File: src/rtl/clk_div_gen.sv
// Multi-channel programmable clock divider: NCH independent counters, each with toggle or pulse output.
// Optional CLKDIV_SYNC_EN macro adds a global sync strobe for phase alignment.

module clk_div_ch #(
  parameter int CW = 27
) (
  input  logic          clk,
  input  logic          reset,
`ifdef CLKDIV_SYNC_EN
  input  logic          sync,
`endif
  input  logic          en,
  input  logic          load,
  input  logic [CW-1:0] div_val,
  input  logic          mode,
  output logic          clk_out,
  output logic          tick
);

  logic [CW-1:0] cnt, d, de_m1;
  logic          term;

  // D==0 behaves as divide-by-1, so the terminal count is 0 in that case too
  assign de_m1 = (d == '0) ? '0 : d - CW'(1);
  assign term  = (cnt == de_m1);

  // In pulse mode the output register always tracks the tick register
  always_ff @(posedge clk) begin
    if (!reset) begin
      cnt     <= '0;
      d       <= '0;
      clk_out <= 1'b0;
      tick    <= 1'b0;
    end
`ifdef CLKDIV_SYNC_EN
    else if (sync) begin
      cnt     <= '0;
      clk_out <= 1'b0;
      tick    <= 1'b0;
    end
`endif
    else if (load) begin
      d    <= div_val;
      cnt  <= '0;
      tick <= 1'b0;
      if (mode) clk_out <= 1'b0;
    end else if (!en) begin
      tick <= 1'b0;
      if (mode) clk_out <= 1'b0;
    end else if (term) begin
      cnt     <= '0;
      tick    <= 1'b1;
      clk_out <= mode ? 1'b1 : ~clk_out;
    end else begin
      cnt  <= cnt + CW'(1);
      tick <= 1'b0;
      if (mode) clk_out <= 1'b0;
    end
  end

endmodule

module clk_div_gen #(
  parameter int NCH = 4,
  parameter int CW  = 27
) (
  input  logic              clk,
  input  logic              reset,
`ifdef CLKDIV_SYNC_EN
  input  logic              sync,
`endif
  input  logic [NCH-1:0]    en,
  input  logic [NCH-1:0]    load,
  input  logic [NCH*CW-1:0] div_val,
  input  logic [NCH-1:0]    mode,
  output logic [NCH-1:0]    clk_out,
  output logic [NCH-1:0]    tick
);

  logic [NCH-1:0][CW-1:0] dv;
  assign dv = div_val;

  for (genvar i = 0; i < NCH; i++) begin : g_ch
    clk_div_ch #(.CW(CW)) u_ch (
      .clk     (clk),
      .reset   (reset),
`ifdef CLKDIV_SYNC_EN
      .sync    (sync),
`endif
      .en      (en[i]),
      .load    (load[i]),
      .div_val (dv[i]),
      .mode    (mode[i]),
      .clk_out (clk_out[i]),
      .tick    (tick[i])
    );
  end

endmodule
File: config.mk
export PLATFORM = asap7
export DESIGN_NAME = clk_div_gen
export DESIGN_NICKNAME = d
export VERILOG_FILES = /design/src/rtl/clk_div_gen.sv
export SDC_FILE = /design/constraint.sdc
export NUM_CORES = 1
export LEC_CHECK = 0
export BUFFER_PORTS_ARGS = -buffer_cell BUFx2_ASAP7_75t_R
export CAP_MARGIN = 40
export CELL_PAD_IN_SITES_DETAIL_PLACEMENT = 1
export CELL_PAD_IN_SITES_GLOBAL_PLACEMENT = 1
export CORE_MARGIN = 1
export CORE_UTILIZATION = 53
export CORNER = TC
export DETAILED_ROUTE_END_ITERATION = 16
export GPL_ROUTABILITY_DRIVEN = 0
export PLACE_DENSITY_LB_ADDON = 0.1
export RECOVER_POWER = 50
export SETUP_SLACK_MARGIN = 10.0
export SYNTH_ARGS = -nofsm -noshare
export SYNTH_HDL_FRONTEND = slang
export SYNTH_HIERARCHICAL = 1
export SYNTH_MINIMUM_KEEP_SIZE = 0
export SYNTH_SLANG_ARGS = --single-unit
File: constraint.sdc
# times in ps, capacitances in fF
create_clock -name clk -period 1320 [get_ports clk]
set_input_delay 66 -clock clk [delete_from_list [all_inputs] [get_ports clk]]
set_output_delay 66 -clock clk [all_outputs]
set_load 5 [all_outputs]
==> results of run 1 <==
## placed cells by master (no fill, tap or decap), drive strengths merged, types with 26 or more instances in the layout
cell type,synthesis,layout
BUF,111,287
DFFHQN,224,224
NAND2,177,177
OA211,118,118
AND3,109,109
AND4,94,94
AND2,91,91
XNOR2,86,86
INV,84,84
XOR2,75,75
OR3,63,63
OAI21,57,57
OR4,49,49
AND5,43,43
AOI21,36,36
OA21,27,27
OR2,26,26
## layer usage
metal,part of all wire,track usage,routed length [um]
M5,0.027,0.02217,128
M7,0,0,0
M2,0.41,0.2722,1934
M6,0,0,0
M4,0.069,0.02436,325
M3,0.49,0.2359,2330
## critical path: cells and delay by family (launching register included)
kind / cells / cell delay, ps
compound gates: 1 / 74
simple gates: 7 / 395
flops: 1 / 86
xor+xnor: 1 / 20
## power by group through the flow
stage | Sequential (uW) | Clock (uW) | Combinational (uW)
5_1_grt | 223 | 172 | 110
2_1_floorplan | 223 | 0 | 93.7
6_report | 223 | 162 | 106
3_3_place_gp | 229 | 0 | 97.5
4_1_cts | 223 | 164 | 104
3_5_place_dp | 229 | 0 | 98.5
## path summary, 6_finish.rpt
check                                    startpoint                    to  cells after the start
worst max-delay path              g_ch[3].u_ch/d[0]  g_ch[3].u_ch/cnt[16]                      9
worst min register to register  g_ch[2].u_ch/cnt[3]   g_ch[2].u_ch/cnt[3]                      2
worst max register to register    g_ch[3].u_ch/d[0]  g_ch[3].u_ch/cnt[16]                      9
worst min-delay path                    div_val[15]    g_ch[0].u_ch/d[15]                      3
## sequential cells by signal (all words and copies together), names as in the netlist
register / count
g_ch.u_ch/tick: 4
g_ch.u_ch/d: 108
g_ch.u_ch/cnt: 108
g_ch.u_ch/clk_out: 4
## Yosys cell counts, types with 16 or more instances
library cell	n	area, um^2
DFFHQNx1	224	65.32
NAND2x1	177	15.48
OA211x2	118	13.76
AND4x1	87	8.879
INVx1	84	3.674
XNOR2x2	78	12.51
XOR2x2	75	12.03
AND3x1	72	6.299
BUFx2	63	4.593
OR3x1	63	5.511
OAI21x1	57	6.648
OR4x1	49	5.001
AND2x2	46	4.024
AND2x4	45	6.561
AND3x2	37	3.776
AND5x1	37	4.316
AOI21x1	36	4.199
OA21x2	27	2.756
OR2x2	26	2.274
BUFx3	24	2.100
NOR2x1	21	1.837
AO21x1	20	1.750
OR5x1	19	2.216
BUFx6f	17	2.479
NAND3x1	16	2.566
## through the flow
step                instances  cell area (um^2)  utilization  setup slack (ps)  power (uW)
floorplan                1614             216.8            -             864.8       316.6
detailed placement       1784             220.4       0.5462             737.8       327.5
global route             1938             234.7       0.5817             707.8       504.8
CTS                      1938             234.8       0.5820             731.9       491.2
global placement         1784             220.4       0.5462             747.1       326.2
finish                   1938             234.7       0.5817             722.3       490.2
## kinds of logic (layout without fill, tap and decap cells)
| kind of cell | Yosys count | in the layout | share of synthesized area |
|---|---|---|---|
| fa+ha+maj | 3 | 3 | 0.001816 |
| xor+xnor | 161 | 161 | 0.1197 |
| buf+inv | 195 | 371 | 0.06571 |
| compound gates | 311 | 311 | 0.1733 |
| flops | 224 | 224 | 0.3013 |
| simple gates | 720 | 720 | 0.3382 |
## final cells by class
cell class / count / area [um^2] / area share
clock buffers: 46 / 6.576 / 0.02801
inverters: 84 / 3.703 / 0.01578
multi-input cells: 1195 / 137.2 / 0.5846
flip-flops and latches: 224 / 65.32 / 0.2783
well taps: 148 / 4.316 / 0.01839
repair buffers: 241 / 17.60 / 0.07497
==> impl_metrics.csv, run 1 <==
group,metric,value,unit
drt,viasPerCell,8.006,
drt,drt_iter0_markers,439,
logic_synthesis,yosysWarnings,36,
timing,drv_slew,177,
logic_synthesis,synth_fp_nets,1736,
grt,grt_max_degree,121,
power,p_switching,133.3,uW
power,p_leak,0.2038,uW
clock_tree,cts_setup_buffers,0,
final_layout,areaGrowthSynthToFinish,8.280,%
run_status,status,"finished, violations left",
grt,grt_first_pass_wirelength,7431,um
worst_setup_path,required,1416,ps
timing,finalHoldViolations,0,
logic_synthesis,ys_seq_elements,224,
timing,rsz0062_at_grt,"false",
worst_setup_path,worstSetupPathType,"register to register",
logic_synthesis,seq_area_frac_synth,0.3013,
logic_synthesis,synthFlopType,"DFFHQNx1",
worst_setup_path,crit_path_frequent_cell,"AND2x4",
final_layout,final_nets,1896,
floorplanning,die-area,493.9,um^2
drt,drt_pre_antenna_iters,4,
timing,worst_pin_slew,461.5,ps
worst_hold_path,min_path_type,"primary input to register",
drt,drtAntennaViolNets,0,
clock_tree,clock-sinks,224,
worst_setup_path,slowest_delay,90,ps
power,combPwrFrac,0.215,
timing,min_period,597.7,ps
clock_tree,ctsHoldBuffers,108,
logic_synthesis,ys_async_sr_fraction,0,
final_layout,layout-drive-gt1-share,0.4352,
worst_setup_path,path_cells,"AND4x2 -> NAND3x2 -> OR3x1 -> AND2x4 -> XNOR2x1 -> OR5x1 -> OR4x1 -> OA211x2 -> AND2x4",
run_status,violations,"capacitance limit, slew limit",
logic_synthesis,synth.avg_cell_area,0.1343,um^2
timing,max_freq,1673,MHz
worst_setup_path,start_kind,"register",
clock_tree,clkTransAtPathRegs,16,ps
drt,drt-total-wl,4718,um
power,clock_power_share,0.330,
power,seq_power_share,0.454,
timing,setup_viol,0,
power,swShare,0.2719,
clock_tree,cts_root_buf,"BUFx4",
drt,wl_per_cell,2.434,um
placement,dp_hpwl,3425,um
timing,hold-worst-slack,10.60,ps
floorplanning,fp.coreArea,403.5,um^2
floorplanning,placementRows,74,
power,internal_power,356.7,uW
floorplanning,initial_core_util,0.5372,
worst_setup_path,cpMaxStageDelayCell,"OR3x1",
timing,skew,8.143,ps
final_layout,fill_cells,2864,
clock_tree,cts_tree,"built",
power,p_per_area,2089,nW/um^2
grt,overflow,0,
floorplanning,die_w,22.22,um
floorplanning,die_h,22.22,um
run,maxCapViolCount,1,
clock_tree,numCtsBuffers,28,
drt,via_count,15520,
grt,grt_pass1_vias,14750,
worst_setup_path,arrival,694,ps
final_layout,diodes,0,
placement,portBuffers,129,
floorplanning,ios,130,
worst_setup_path,path_max_fanout,27,
logic_synthesis,yosys.cell_types.count,43,
worst_setup_path,regToRegSetupSlack,722,ps
clock_tree,clk-insertion-delay-late,103,ps
clock_tree,htreeDepth,1,
grt,grt_usage,0.1143,
timing,slew_headroom,-0.4421,
power,vdd_drop_max,881.5,uV
drt,drc_errors,0,
worst_setup_path,end_kind,"register",
logic_synthesis,syn-cell-area,216.8,um^2
clock_tree,cts_resized,0,
logic_synthesis,synth_cells,1614,
timing,post-route-period-util,0.4528,
timing,final.setup.tns,0,ps
clock_tree,cts_max_path_buffers,3,
No activity file was read; power rests on OpenSTA's default activity.
==> run 2: changes to the inputs <==
--- a/config.mk
+++ b/config.mk
@@ -10,7 +10,7 @@
 export CELL_PAD_IN_SITES_DETAIL_PLACEMENT = 1
 export CELL_PAD_IN_SITES_GLOBAL_PLACEMENT = 1
 export CORE_MARGIN = 1
-export CORE_UTILIZATION = 53
+export CORE_UTILIZATION = 49
 export CORNER = TC
 export DETAILED_ROUTE_END_ITERATION = 16
 export GPL_ROUTABILITY_DRIVEN = 0
==> constraint.sdc (replaced) <==
# times in ps, capacitances in fF
create_clock -name clk -period 590 [get_ports clk]
set_input_delay 29.5 -clock clk [delete_from_list [all_inputs] [get_ports clk]]
set_output_delay 29.5 -clock clk [all_outputs]
set_load 5 [all_outputs]
==> impl_metrics.csv, run 2 (synthesized netlist as in run 1, its figures left out) <==
group,metric,value,unit
timing,finalHoldViolations,0,
grt,grt_pass1_vias,16760,
timing,slew_headroom,-0.5082,
worst_setup_path,regToRegSetupSlack,46,ps
worst_setup_path,worstSetupPathType,"register to register",
final_layout,areaGrowthSynthToFinish,18.63,%
clock_tree,cts_max_path_buffers,3,
floorplanning,ios,130,
clock_tree,cts_resized,0,
drt,drc_errors,0,
timing,skew,9.143,ps
drt,drt_pre_antenna_iters,4,
floorplanning,die_w,23.03,um
drt,viasPerCell,7.726,
floorplanning,fp.coreArea,436.7,um^2
final_layout,reg_top3,"g_ch.u_ch/cnt x108, g_ch.u_ch/d x108",
clock_tree,clk-insertion-delay-late,104,ps
clock_tree,cts_setup_buffers,0,
timing,post-route-period-util,0.9218,
power,p_per_area,4550,nW/um^2
floorplanning,placementRows,77,
power,clock_power_share,0.338,
timing,max_freq,1839,MHz
floorplanning,die-area,530.5,um^2
grt,grt_first_pass_wirelength,8493,um
placement,dp.cells,1812,
clock_tree,cts_root_buf,"BUFx4",
final_layout,stdcell_area,257.2,um^2
power,p_leak,0.2288,uW
clock_tree,numCtsBuffers,29,
timing,final.setup.tns,0,ps
grt,grt_usage,0.1196,
clock_tree,cts_tree,"built",
clock_tree,clock-sinks,224,
worst_setup_path,crit_path_frequent_cell,"AND4x1",
floorplanning,initial_core_util,0.4964,
worst_setup_path,path_cells,"AND4x1 -> AND4x2 -> AND5x2 -> OR2x2 -> XNOR2x2 -> AND4x1 -> NAND3x1 -> OA211x2 -> AND3x2",
drt,via_count,17280,
power,vdd_drop_max,2354,uV
power,combPwrFrac,0.239,
worst_setup_path,slowest_delay,80,ps
final_layout,diodes,0,
placement,portBuffers,129,
power,internal_power,851.2,uW
timing,rsz0062_at_grt,"false",
worst_setup_path,required,676,ps
clock_tree,clkTransAtPathRegs,17,ps
drt,wl_per_cell,2.403,um
timing,setup_viol,0,
worst_hold_path,min_path_type,"primary input to register",
run_status,status,"finished, violations left",
timing,worst_pin_slew,482.6,ps
final_layout,layout-drive-gt1-share,0.5144,
power,swShare,0.2723,
power,p_switching,318.7,uW
grt,overflow,0,
final_layout,layout_common_cells,"BUFx2, DFFHQNx1, NAND2x1",
grt,grt_max_degree,58,
drt,drt-total-wl,5374,um
floorplanning,die_h,23.03,um
placement,dp_hpwl,3518,um
worst_setup_path,end_kind,"register",
final_layout,mostFrequentLayoutCell,"BUFx2",
power,seq_power_share,0.424,
timing,min_period,543.9,ps
worst_setup_path,start_kind,"register",
worst_setup_path,cpMaxStageDelayCell,"OA211x2",
timing,drv_slew,114,
clock_tree,htreeDepth,1,
worst_setup_path,arrival,629,ps
final_layout,final_core_util,0.5889,
final_layout,final_nets,2186,
final_layout,stdcell_count,2236,
run,maxCapViolCount,2,
worst_setup_path,path_max_fanout,27,
placement,place_area,222.5,um^2
run_status,violations,"capacitance limit, slew limit",
drt,drt_iter0_markers,402,
drt,drtAntennaViolNets,0,
## run 2: worst paths after layout
check                            from                   end  depth (start not counted)
setup / recovery    g_ch[2].u_ch/d[5]  g_ch[2].u_ch/cnt[12]                          9
setup reg to reg    g_ch[2].u_ch/d[5]  g_ch[2].u_ch/cnt[12]                          9
hold / removal                  en[0]   g_ch[0].u_ch/cnt[1]                          6
hold reg to reg   g_ch[1].u_ch/cnt[3]   g_ch[1].u_ch/cnt[3]                          2
## run 2: worst max-delay path: cells and delay by family, from the launching register on
family / cells / cell delay (ps)
compound gates: 1 / 80
flops: 1 / 69
simple gates: 7 / 325
xor+xnor: 1 / 34
## run 2: per-stage QoR
stage               total power [uW]  hold WS, ps  setup slack (ps)
floorplan                      708.0        48.64             134.8
global placement               734.4        64.83             69.22
detailed placement             736.8        65.03             61.49
CTS                             1166      0.03959             57.07
global route                    1202       0.2385             35.11
finish                          1170        6.194             46.12
## run 2: metal layers
layer | track usage | vias to the layer above | wire [um]
M4 | 0.02487 | 126 | 367
M7 | 0 | - | 0
M5 | 0.02247 | 2 | 162
M6 | 0 | 0 | 0
M1 | - | 6730 | -
M2 | 0.2689 | 9640 | 2092
M3 | 0.2610 | 777 | 2752
## run 2: power groups by stage
stage,Sequential [uW],Clock [uW],Combinational (uW)
after floorplan,499,0,209
after global placement,508,0,226
after detailed placement,509,0,228
after CTS,495,400,272
after global routing,496,416,290
final,496,395,279
## run 2: repair_timing
| action | in CTS | in global routing |
|---|---|---|
| hold buffers | 373 | 2 |
| hold endpoints to repair | 129 | 2 |
| setup endpoints to repair | 0 | 0 |
## run 2: cell type report
class                      instances  area [um^2]
fill                            3231        179.6
multi-input combinational       1195        137.2
sequential                       224        65.32
timing repair buffer             530        39.06
clock buffer                      48        7.305
tap                              154        4.491
inverter                          84        3.703
clock inverter                     1      0.07290
==> run 3: changes to the inputs <==
--- a/config.mk
+++ b/config.mk
@@ -15,7 +15,6 @@
 export DETAILED_ROUTE_END_ITERATION = 16
 export GPL_ROUTABILITY_DRIVEN = 0
 export PLACE_DENSITY_LB_ADDON = 0.1
-export RECOVER_POWER = 50
 export SETUP_SLACK_MARGIN = 10.0
 export SYNTH_ARGS = -nofsm -noshare
 export SYNTH_HDL_FRONTEND = slang
==> impl_metrics.csv, run 3 (synthesized netlist as in run 1, its figures left out) <==
group,metric,value,unit
run_status,status,"complete, no violations",
placement,dp_hpwl,3518,um
floorplanning,initial_core_util,0.4964,
power,p_per_area,4546,nW/um^2
worst_hold_path,min_path_type,"primary input to register",
worst_setup_path,path_cells,"AND4x1 -> AND4x2 -> AND5x2 -> OR2x2 -> XNOR2x2 -> AND4x1 -> NAND3x1 -> OA211x2 -> AND3x2",
timing,final.setup.tns,0,ps
floorplanning,die_w,23.03,um
clock_tree,ctsHoldBuffers,373,
drt,drc_errors,0,
grt,grt_pass1_vias,16760,
final_layout,mostFrequentLayoutCell,"BUFx2",
floorplanning,placementRows,77,
timing,min_period,543.6,ps
worst_setup_path,path_max_fanout,27,
timing,skew,9.143,ps
drt,wl_m2,2092,um
final_layout,diodes,0,
power,clock_power_share,0.338,
grt,grt_usage,0.1196,
timing,rsz0062_at_grt,"false",
grt,grt_first_pass_wirelength,8493,um
timing,finalHoldViolations,0,
drt,routed-wl-m3,2752,um
timing,worst_pin_slew,267.5,ps
timing,drv_slew,0,
final_layout,final_nets,2186,
clock_tree,clk-insertion-delay-late,104,ps
clock_tree,cts_root_buf,"BUFx4",
floorplanning,fp.coreArea,436.7,um^2
final_layout,layout-drive-gt1-share,0.5154,
power,p_leak,0.2289,uW
final_layout,layout_common_cells,"BUFx2, DFFHQNx1, NAND2x1",
timing,slew_headroom,0.1641,
worst_setup_path,required,676,ps
worst_setup_path,slowest_delay,80,ps
floorplanning,ios,130,
power,p_switching,318.7,uW
clock_tree,htreeDepth,1,
timing,max_freq,1840,MHz
drt,drtAntennaViolNets,0,
clock_tree,numCtsBuffers,29,
timing,setup_viol,0,
clock_tree,cts_tree,"built",
drt,wl_per_cell,2.404,um
grt,overflow,0,
grt,grt_max_degree,58,
clock_tree,clock-sinks,224,
drt,wl_m4,367,um
final_layout,areaGrowthSynthToFinish,18.65,%
drt,viasPerCell,7.727,
worst_setup_path,cpMaxStageDelayCell,"OA211x2",
power,seq_power_share,0.424,
power,internal_power,850.2,uW
worst_setup_path,start_kind,"register",
worst_setup_path,arrival,629,ps
clock_tree,clkTransAtPathRegs,17,ps
worst_setup_path,end_kind,"register",
timing,setup_slack,46.39,ps
drt,drt_iter0_markers,402,
placement,portBuffers,129,
worst_setup_path,regToRegSetupSlack,46,ps
power,vdd_drop_max,2352,uV
power,combPwrFrac,0.238,
final_layout,reg_top3,"g_ch.u_ch/cnt x108, g_ch.u_ch/d x108",
floorplanning,die-area,530.5,um^2
power,swShare,0.2726,
drt,drt-total-wl,5375,um
worst_setup_path,worstSetupPathType,"register to register",
worst_setup_path,crit_path_frequent_cell,"AND4x1",
drt,via_count,17280,
timing,post-route-period-util,0.9214,
floorplanning,die_h,23.03,um
clock_tree,cts_resized,0,
placement,dp_worst_setup_slack,61.49,ps
timing,hold-worst-slack,6.194,ps
drt,drt_pre_antenna_iters,4,
clock_tree,cts_setup_buffers,0,
clock_tree,cts_max_path_buffers,3,
run,maxCapViolCount,0,
==> run 3: cell types whose count changed in the layout (fill, tap and decap cells not counted) <==
cell	change
INVx1	-2
INVx2	+2
BUFx2	-1
BUFx3	+1
==> run 3: worst max-delay path: cells and delay by family (launching register included) <==
kind / cells / cell delay [ps]
and+or+nand+nor: 7 / 324
DFF: 1 / 69
xor gates and xnor gates: 1 / 34
AOI/OAI and AO/OA: 1 / 80
==> run 3: per-stage QoR <==
stage                     utilization  std cells  total power (uW)  cell area [um^2]
after floorplan                     -       1614             708.0             216.8
after detailed placement       0.5095       1812             736.8             222.5
after global placement         0.5095       1812             734.4             222.5
final                          0.5890       2236              1169             257.2
after CTS                      0.5886       2234              1166             257.1
after global routing           0.5890       2236              1201             257.2
==> run 3: cell type report <==
| cell class | count | area (um^2) |
|---|---|---|
| fill | 3230 | 179.5 |
| multi-input combinational | 1195 | 137.2 |
| inverter | 84 | 3.732 |
| clock buffer | 48 | 7.305 |
| tap | 154 | 4.491 |
| sequential | 224 | 65.32 |
| clock inverter | 1 | 0.07290 |
| timing repair buffer | 530 | 39.07 |
==> run 3: path summary, 6_finish.rpt <==
path | start | cells after the start | endpoint
worst min register to register | g_ch[1].u_ch/cnt[3] | 2 | g_ch[1].u_ch/cnt[3]
worst min-delay path | en[0] | 6 | g_ch[0].u_ch/cnt[1]
worst max register to register | g_ch[2].u_ch/d[5] | 9 | g_ch[2].u_ch/cnt[12]
worst max-delay path | g_ch[2].u_ch/d[5] | 9 | g_ch[2].u_ch/cnt[12]
==> run 3: metal layers <==
metal / vias to the layer above / global-route usage / part of all wire
M7: - / 0 / 0
M1: 6730 / - / -
M5: 2 / 0.02247 / 0.030
M4: 126 / 0.02487 / 0.068
M3: 780 / 0.2610 / 0.51
M2: 9639 / 0.2689 / 0.39
M6: 0 / 0 / 0
==> run 3: power by group through the flow <==
stage                     Clock [uW]  Sequential (uW)  Combinational, uW
after global routing             416              496                289
after detailed placement           0              509                228
after CTS                        400              495                272
after global placement             0              508                226
final                            395              496                278
after floorplan                    0              499                209
